[src/rtl/piso_tx.sv]
// piso_tx: parallel-in serial-out transmitter with a valid/ready load
// handshake. A WIDTH-bit word is shifted out one bit per clock on `out`,
// qualified by `frame`. `done` marks the last bit of each word. Back-to-back
// words stream without a gap because a new word can be accepted while the
// last bit of the current one is on the line.
module piso_tx #(
  parameter int WIDTH     = 4,
  parameter bit MSB_FIRST = 1'b1
) (
  input  logic             clk,
  input  logic             rst_n,
  input  logic [WIDTH-1:0] din,
  input  logic             load_valid,
  output logic             load_ready,
  output logic             out,
  output logic             frame,
  output logic             done
);

  // Counter needs at least one bit even for the smallest legal word.
  localparam int CW = (WIDTH > 2) ? $clog2(WIDTH) : 1;
  localparam logic [CW-1:0] CNT_LAST    = CW'(WIDTH - 1);
  localparam logic [CW-1:0] CNT_LAST_M1 = CW'(WIDTH - 2);

  typedef enum logic [0:0] {
    IDLE  = 1'b0,
    SHIFT = 1'b1
  } state_t;

  state_t           state_q;
  logic [WIDTH-1:0] sh_q;
  logic [CW-1:0]    cnt_q;
  logic             out_q;
  logic             frame_q;
  logic             done_q;
  logic             accept_s;

  // Bit that sits at the output end of a word for the chosen bit order.
  function automatic logic first_bit(input logic [WIDTH-1:0] w);
    if (MSB_FIRST) begin
      return w[WIDTH-1];
    end else begin
      return w[0];
    end
  endfunction

  // Move the word one place toward the output end, zero-filling behind it.
  function automatic logic [WIDTH-1:0] shift_word(input logic [WIDTH-1:0] w);
    if (MSB_FIRST) begin
      return {w[WIDTH-2:0], 1'b0};
    end else begin
      return {1'b0, w[WIDTH-1:1]};
    end
  endfunction

  // Ready when idle, or when the last bit of the current word is on the line.
  always_comb begin
    load_ready = (state_q == IDLE) || ((state_q == SHIFT) && (cnt_q == CNT_LAST));
    accept_s   = load_valid && load_ready;
  end

  // Transmit FSM: loads words, shifts bits out and drives the registered outputs.
  always_ff @(posedge clk or negedge rst_n) begin
    if (!rst_n) begin
      state_q <= IDLE;
      sh_q    <= '0;
      cnt_q   <= '0;
      out_q   <= 1'b0;
      frame_q <= 1'b0;
      done_q  <= 1'b0;
    end else begin
      case (state_q)
        IDLE: begin
          if (accept_s) begin
            state_q <= SHIFT;
            sh_q    <= din;
            cnt_q   <= '0;
            out_q   <= first_bit(din);
            frame_q <= 1'b1;
            done_q  <= 1'b0;
          end else begin
            state_q <= IDLE;
            sh_q    <= '0;
            cnt_q   <= '0;
            out_q   <= 1'b0;
            frame_q <= 1'b0;
            done_q  <= 1'b0;
          end
        end
        SHIFT: begin
          if (cnt_q != CNT_LAST) begin
            // Mid-word: present the next bit; flag the last one with done.
            state_q <= SHIFT;
            cnt_q   <= cnt_q + CW'(1);
            sh_q    <= shift_word(sh_q);
            out_q   <= first_bit(shift_word(sh_q));
            frame_q <= 1'b1;
            done_q  <= (cnt_q == CNT_LAST_M1);
          end else if (accept_s) begin
            // Last bit on the line and a new word waiting: chain it directly.
            state_q <= SHIFT;
            sh_q    <= din;
            cnt_q   <= '0;
            out_q   <= first_bit(din);
            frame_q <= 1'b1;
            done_q  <= 1'b0;
          end else begin
            state_q <= IDLE;
            sh_q    <= '0;
            cnt_q   <= '0;
            out_q   <= 1'b0;
            frame_q <= 1'b0;
            done_q  <= 1'b0;
          end
        end
        default: begin
          state_q <= IDLE;
          sh_q    <= '0;
          cnt_q   <= '0;
          out_q   <= 1'b0;
          frame_q <= 1'b0;
          done_q  <= 1'b0;
        end
      endcase
    end
  end

  assign out   = out_q;
  assign frame = frame_q;
  assign done  = done_q;

endmodule

[config.mk]
export PLATFORM = asap7
export DESIGN_NAME = piso_tx
export DESIGN_NICKNAME = d
export VERILOG_FILES = /design/src/rtl/piso_tx.sv
export SDC_FILE = /design/constraint.sdc
export NUM_CORES = 1
export LEC_CHECK = 0
export ABC_CLOCK_PERIOD_IN_PS = 450
export BUFFER_PORTS_ARGS = -buffer_cell BUFx4_ASAP7_75t_R
export CAP_MARGIN = 20
export CELL_PAD_IN_SITES_DETAIL_PLACEMENT = 2
export CELL_PAD_IN_SITES_GLOBAL_PLACEMENT = 2
export CORE_MARGIN = 1.2
export CORE_UTILIZATION = 30
export CORNER = TC
export DETAILED_ROUTE_END_ITERATION = 8
export PLACE_DENSITY = 0.7
export REMOVE_ABC_BUFFERS = 1
export SKIP_LAST_GASP = 1
export SYNTH_ARGS = -nofsm -noshare
export SYNTH_HDL_FRONTEND = slang
export SYNTH_SLANG_ARGS = --single-unit
[constraint.sdc]
# times in ps, capacitances in fF
create_clock -name clk -period 450 [get_ports clk]
set_input_delay 90 -clock clk [delete_from_list [all_inputs] [get_ports clk]]
set_output_delay 90 -clock clk [all_outputs]
set_load 1 [all_outputs]
Yosys cells after proc, flatten, opt, wreduce, memory -nomap -nowiden
Index checks and enable logic that the tools add are counted.
- word-level logic and storage cells: 26
- flip-flop bits (word level): 8
- multiplexer cells: 13
- bitwise logic cells: 1
- reductions and logical operators: 3
- equal/unequal tests: 3
- add/sub/neg operators: 1
- operators with widths (cell ; count):
    $mux W3 ; 2
    $pmux W1 S2 ; 3
    $pmux W3 S2 ; 1
    $mux W1 ; 5
    $eq A2 B2 Y1 const B ; 2
    $pmux W2 S2 ; 1
    $add A2 B1 Y2 const B ; 1
    $logic_and A1 B1 Y1 ; 2
    $mux W2 ; 1
    $ne A2 B2 Y1 const B ; 1
    $logic_or A1 B1 Y1 ; 1
    $not A1 Y1 ; 1

Longest topological paths before layout
Gate-level depths: netlist of the first run.
- word-level depth: 7
- gate-level depth with buffers: 3
- depth with buffers taken out: 3

Worst setup path after synthesis of the first run
No wires, ideal clock.
- path type: flip-flop to output port
- start point: register cnt_q[0]
- end point: output port load_ready
- arrival: 111.4 ps
- buffers on the path: 0
- slack: 248.6 ps
- cell stages (with the launch flop): 2
- cell sequence: DFFASRHQNx1 OAI21x1
- cells in the longest elaborated chain, start to end: 3
- RTL lines (element ; line ; text):
    start, declared ; 32 ; logic [CW-1:0] cnt_q;
    start signal, assigned ; 94 ; cnt_q <= cnt_q + CW'(1);
    $eq A2 B2 Y1 ; 58 ; load_ready = (state_q == IDLE) || ((state_q == SHIFT) && (cnt_q == CNT_LAST));
    $logic_and A1 B1 Y1 ; 58 ;
    $logic_or A1 B1 Y1 ; 58 ;
    end, declared ; 14 ; output logic load_ready,
Every way passes these cells.

Worst setup path in the final report of the first run
Ends and elaborated chain as after synthesis.

==> qor.csv, run 1 <==
stage,metric,value,unit
routing,vias_per_cell,4.17,
placed_design,pre_cts_ws,206,ps
die,fp-row-count,14,
layout,drive_gt1_frac,0.509,
logic_synthesis,ys_ff_latch,8,
cts,cts_tree,built,
cts,clockBufferDepth,2,
routing,antenna_left,0,
cts,cts.clk_slew.worst_paths,15,ps
logic_synthesis,syn_area,5.12,µm²
critical_path,worst_path_max_delay_cell,DFFASRHQNx1,
grt,grtUsageTotal,0.0338,
critical_path,crit_type,register to output pin,
critical_path,cpPeakStageDelay,81,ps
pwr,p_leak,4.98,nW
routing,postRouteWirelength,100,µm
critical_path,timing.rr.start,cnt_q[0],
critical_path,end_kind,output pin,
grt,grt_pass1_vias,345,
critical_path,reg2reg_depth,2,
die,core_area,15.3,µm²
routing,wl_per_cell,1.23,µm
run_status,outcome,"complete, no violations",
run,cap_violations,0,
critical_path,required,360,ps
logic_synthesis,syn_avg_cell_area,0.155,µm²
cts,cts_hold_buf,0,
cts,numCtsBuffers,3,
timing,worst_pin_slew,60.5,ps
critical_path,worst-path-max-fanout,7,
pwr,power_density,12100,nW/µm²
placed_design,hpwl,85.2,µm
timing,min_period,287,ps
die,die_h,6.53,µm
die,chipWidth,6.53,µm
timing,setup_viol,0,
timing,fin_setup_tns,0,ps
logic_synthesis,synth.distinct_cells,12,
layout,synthToLayoutAreaGrowth,46.1,%
grt,grt.overflow.total,0,
cts,cts_sinks,8,
timing,fmax,3490,MHz
grt,grt_max_degree,9,
logic_synthesis,syn_inst,33,
cts,cts_max_level,1,
cts,cts_setup_buffers,0,
timing,finalCritPeriodShare,0.637,
logic_synthesis,yosys_warnings,1,
timing,fin_skew,1.94,ps
layout,layout.nets,62,
critical_path,r2r_end,sh_q[0],
hold_path,hold_path.class,primary input to asynchronous set/reset pin,
grt,grt_pass1_wl,167,µm
critical_path,crit_arrival,197,ps
die,io_pins,11,
timing,setup_slack,163,ps
die,dieArea,42.6,µm²
critical_path,r2r_setup_slack,276,ps
critical_path,path_delay_family,flip-flops,
cts,cts_resized,0,
timing,rsz0062_at_grt,false,
placed_design,gp_congestion,0.452,
timing,finalHoldViolations,0,
routing,drc,0,
cts,clock_tree.root_cell,BUFx2,
placed_design,io_buffers,10,
critical_path,cp-start-kind,register,
critical_path,path_cells,OAI21x1 -> BUFx4,
die,initial_core_util,0.334,
routing,first_pass_iters,2,
critical_path,worst-path-buf-inv,1,
cts,clock_latency,37,ps
timing,max_slew_margin,0.811,
routing,num_vias,338,
logic_synthesis,synth_seq_area_share,0.593,
pwr,irDropWorstVdd,2170,µV
timing,maxSlewViolCount,0,
layout,diodes,0,
routing,drt-initial-drc-count,5,
area by class of cell:
class                   count  area [µm²]
repair buffers             10        1.02
tie cells                   8       0.350
well taps                  28       0.816
multi-input cells          16        1.65
inverters                   8       0.394
clock buffers               3       0.219
fillers                   103        7.83
flip-flops and latches      8        3.03
metal layers:
metal / global-route usage / wire, µm / vias up
M1: - / - / 134
M2: 0.0591 / 37 / 179
M3: 0.0662 / 46 / 17
M4: 0.0250 / 11 / 8
M5: 0.0164 / 5 / 0
M6: 0 / 0 / 0
M7: 0 / 0 / -
kinds of logic after synthesis:
kind of cell / synth area share
AOI/OAI and AO/OA: 0.151
xor gates and xnor gates: 0.0313
buffers and inverters: 0.0769
DFF: 0.593
other: 0.00855
and+or+nand+nor: 0.140
through the flow:
step	hold WS [ps]	area [µm²]	power (mW)	cells	util
2_1_floorplan	68.8	5.42	0.0641	40	-
3_3_place_gp	77.8	7.26	0.0769	78	0.474
3_5_place_dp	78.6	7.26	0.0778	78	0.474
4_1_cts	50.4	7.48	0.0912	81	0.489
5_1_grt	48.8	7.48	0.0946	81	0.489
6_report	50.3	7.48	0.0905	81	0.489
Yosys cell counts (all sizes together):
cell type  number  area, µm²
OA211           3      0.350
AND3            2      0.190
NAND2           1     0.0875
AND2            5      0.437
OAI21           1      0.117
AO21            3      0.306
TIEHI           1     0.0437
XOR2            1      0.160
INV             8      0.394
DFFASRHQN       8       3.03
flip-flops by register name, indices dropped and copies added (netlist names):
| register | count |
|---|---|
| out | 1 |
| sh_q | 3 |
| cnt_q | 2 |
| done | 1 |
| frame | 1 |
worst max path at each step:
stage,startpoint,endpoint,slack (ps),depth (start not counted)
final,cnt_q[0],load_ready,163,2
after global placement,cnt_q[0],load_ready,209,2
after floorplan,cnt_q[0],load_ready,249,1
after CTS,cnt_q[0],load_ready,163,2
after detailed placement,cnt_q[0],load_ready,206,2
after global routing,cnt_q[0],load_ready,156,2
where the power goes:
part	internal (mW)	leakage (nW)	total [mW]	switching, mW
clock	0.00681	0.205	0.0136	0.00676
sequential	0.0310	1.32	0.0386	0.00768
combinational	0.0238	3.46	0.0382	0.0144
placed cells by master (no fill, tap or decap):
master,count
AND2x2,5
AND3x1,1
AND3x2,1
AO21x2,3
BUFx2,3
BUFx4,10
DFFASRHQNx1,8
INVx1,7
INVx4,1
NAND2x1,1
OA211x2,3
OAI21x1,1
TIEHIx1,8
XOR2x2,1
Power figures use the tool's default switching activity.
==> run 2, diff against run 1 <==
--- a/config.mk
+++ b/config.mk
@@ -5,7 +5,8 @@
 export SDC_FILE = /design/constraint.sdc
 export NUM_CORES = 1
 export LEC_CHECK = 0
-export ABC_CLOCK_PERIOD_IN_PS = 450
+export ABC_AREA = 1
+export ABC_CLOCK_PERIOD_IN_PS = 280
 export BUFFER_PORTS_ARGS = -buffer_cell BUFx4_ASAP7_75t_R
 export CAP_MARGIN = 20
 export CELL_PAD_IN_SITES_DETAIL_PLACEMENT = 2
@@ -14,7 +15,7 @@
 export CORE_UTILIZATION = 30
 export CORNER = TC
 export DETAILED_ROUTE_END_ITERATION = 8
-export PLACE_DENSITY = 0.7
+export PLACE_DENSITY = 0.71
 export REMOVE_ABC_BUFFERS = 1
 export SKIP_LAST_GASP = 1
 export SYNTH_ARGS = -nofsm -noshare
==> constraint.sdc (replaced) <==
# times in ps, capacitances in fF
create_clock -name clk -period 280 [get_ports clk]
set_input_delay 56 -clock clk [delete_from_list [all_inputs] [get_ports clk]]
set_output_delay 56 -clock clk [all_outputs]
set_load 1 [all_outputs]
==> run 2 against run 1 <==
Compared with the run above: sequential share of layout area rose by 0.32 points; highest routed layer unchanged; clock skew is 0.33 ps lower; critical path type unchanged; setup slack worse by 140 ps.
==> qor.csv, run 2 <==
stage,metric,value,unit
die,die_h,6.51,µm
timing,fin_skew,1.61,ps
logic_synthesis,synth-xor-area-share,0,
pwr,p_leak,4.49,nW
logic_synthesis,syn_avg_cell_area,0.141,µm²
pwr,power_switching,51.1,µW
cts,cts_hold_buf,0,
logic_synthesis,synthAdderAreaFrac,0,
layout,top_regs,"sh_q x3, cnt_q x2",
critical_path,worst_path_max_delay_cell,DFFASRHQNx1,
critical_path,r2r_setup_slack,113,ps
hold_path,hold_path.class,primary input to asynchronous set/reset pin,
routing,wl_per_cell,1.18,µm
timing,fmax,3920,MHz
cts,cts_resized,0,
die,io_pins,11,
layout,layout.nets,65,
pwr,seq_power_share,0.422,
timing,finalHoldViolations,0,
layout,drive_gt1_frac,0.304,
logic_synthesis,syn_area,5.06,µm²
logic_synthesis,yosys_warnings,1,
critical_path,cp-start-kind,register,
placed_design,hpwl,84.9,µm
logic_synthesis,synth.most_common_cell,INVx1,
critical_path,path_cells,AOI21x1 -> INVx1 -> BUFx4,
grt,grt_pass1_wl,172,µm
routing,first_pass_iters,2,
run,cap_violations,0,
timing,fin_setup_tns,0,ps
routing,antenna_left,0,
cts,numCtsBuffers,3,
layout,top_register,sh_q,
routing,num_vias,328,
cts,cts_sinks,8,
grt,grt_max_degree,9,
die,core_area,15.3,µm²
critical_path,cp.depth,3,
die,chipWidth,6.51,µm
layout,diodes,0,
cts,cts_tree,built,
routing,drt-initial-drc-count,6,
layout,largest_reg_flops,3,
logic_synthesis,synthTopCellsByArea,"DFFASRHQNx1 60%, INVx1 9.5%, OAI21x1 9.2%, NAND2x1 5.2%, NOR2x1 5.2%",
timing,worst_pin_slew,59.0,ps
logic_synthesis,synth.distinct_cells,11,
layout,synthToLayoutAreaGrowth,46.7,%
pwr,irDropWorstVdd,3200,µV
critical_path,path_delay_family,flip-flops,
timing,maxSlewViolCount,0,
die,dieArea,42.3,µm²
grt,grt_pass1_vias,395,
cts,cts_max_level,1,
placed_design,gp_congestion,0.451,
logic_synthesis,synth_flop_cell,DFFASRHQNx1,
placed_design,io_buffers,10,
pwr,p_int,87.8,µW
critical_path,cpPeakStageDelay,77,ps
layout,final_cell_mix,"11 x INVx1, 10 x BUFx4, 8 x DFFASRHQNx1, 8 x TIEHIx1, 4 x OAI21x1",
critical_path,timing.rr.start,frame,
routing,drc,0,
logic_synthesis,syn_inst,36,
cts,cts.clk_slew.worst_paths,15,ps
logic_synthesis,synth.top_cell.area_share,0.599,
die,fp-row-count,14,
pwr,power_density,18700,nW/µm²
logic_synthesis,yosysTopAreaCell,DFFASRHQNx1,
layout,mostFrequentLayoutCell,INVx1,
pwr,p_comb_frac,0.420,
critical_path,end_kind,output pin,
critical_path,required,224,ps
routing,postRouteWirelength,99,µm
pwr,sw_frac_of_total,0.368,
routing,vias_per_cell,3.90,
timing,finalCritPeriodShare,0.911,
die,initial_core_util,0.330,
grt,grt.overflow.total,0,
logic_synthesis,synth_comb_area_leader,simple AND/OR/NAND/NOR gates,
cts,clock_latency,37,ps
timing,hold_slack,15.9,ps
timing,setup_viol,0,
run_status,outcome,"complete, no violations",
logic_synthesis,synth_seq_area_share,0.599,
critical_path,crit_arrival,199,ps
logic_synthesis,ys_ff_latch,8,
logic_synthesis,yosys.area_share.simple,0.138,
timing,min_period,255,ps
layout,fill_cells,112,
critical_path,reg2reg_depth,3,
logic_synthesis,synth_async_sr_flop_share,1.00,
critical_path,worst-path-buf-inv,2,
logic_synthesis,synth_common_cells,"11 x INVx1, 8 x DFFASRHQNx1, 4 x OAI21x1, 3 x NAND2x1, 3 x NOR2x1",
grt,grtUsageTotal,0.0357,
critical_path,r2r_end,sh_q[1],
cts,clock_tree.root_cell,BUFx2,
logic_synthesis,synth_compound_area_frac,0.135,
cts,clockBufferDepth,2,
timing,max_slew_margin,0.816,
cts,cts_setup_buffers,0,
timing,rsz0062_at_grt,false,
pwr,clockPowerShare,0.158,
critical_path,crit_type,register to output pin,
critical_path,worst-path-max-fanout,6,
## run 2: changes by cell type after synthesis, moves of 3 or more
cell and delta:
AO21x2 -3, AND2x2 -5, OA211x2 -3, INVx1 +4
OAI21x1 +3, NOR2x1 +3
## run 2: logic make-up (layout without fill, tap and decap cells)
kind of cell / Yosys count / after routing
simple gates: 8 / 8
compound gates: 6 / 6
buf+inv: 13 / 26
flops: 8 / 8
other cells: 1 / 8
## run 2: per-layer routing
| layer | wire [µm] | vias up | GRT usage |
|---|---|---|---|
| M4 | 11 | 9 | 0.0270 |
| M7 | 0 | - | 0 |
| M1 | - | 133 | - |
| M2 | 30 | 165 | 0.0503 |
| M5 | 5 | 0 | 0.0226 |
| M6 | 0 | 0 | 0 |
| M3 | 51 | 21 | 0.0760 |
## run 2: how the worst max path moves through the flow
stage | start | endpoint | slack, ps
floorplan | frame | load_ready | 99
global placement | frame | load_ready | 69
detailed placement | cnt_q[0] | load_ready | 67
CTS | cnt_q[0] | load_ready | 24
global route | cnt_q[0] | load_ready | 16
finish | frame | load_ready | 25
## run 2: worst register-to-register path: cells and delay by family, from the launching register on
family	cells	stage delay (ps)
AND/OR/NAND/NOR	1	19
AO/OA/AOI/OAI	2	53
flip-flops	1	77
## run 2: per-stage QoR
stage / setup slack (ps) / total power, mW / utilization / cells / cell area (µm²)
floorplan: 99.0 / 0.0977 / - / 43 / 5.37
global placement: 69.2 / 0.116 / 0.470 / 81 / 7.20
detailed placement: 67.3 / 0.119 / 0.470 / 81 / 7.20
CTS: 24.1 / 0.140 / 0.485 / 84 / 7.42
global route: 16.2 / 0.146 / 0.485 / 84 / 7.42
finish: 24.8 / 0.139 / 0.485 / 84 / 7.42
## run 2: area by class of cell
type | instances | area [µm²] | area share
sequential | 8 | 3.03 | 0.409
tie | 8 | 0.350 | 0.0472
multi-input combinational | 14 | 1.39 | 0.187
inverter | 13 | 0.598 | 0.0806
timing repair buffer | 10 | 1.02 | 0.138
tap | 28 | 0.816 | 0.110
clock buffer | 3 | 0.219 | 0.0295
## run 2: power by group through the flow
stage | combinational [mW] | clock (mW) | sequential, mW
after global placement | 0.0578 | 0 | 0.0587
after floorplan | 0.0396 | 0 | 0.0581
after detailed placement | 0.0593 | 0 | 0.0595
after CTS | 0.0595 | 0.0221 | 0.0587
final | 0.0583 | 0.0220 | 0.0586
after global routing | 0.0625 | 0.0237 | 0.0597
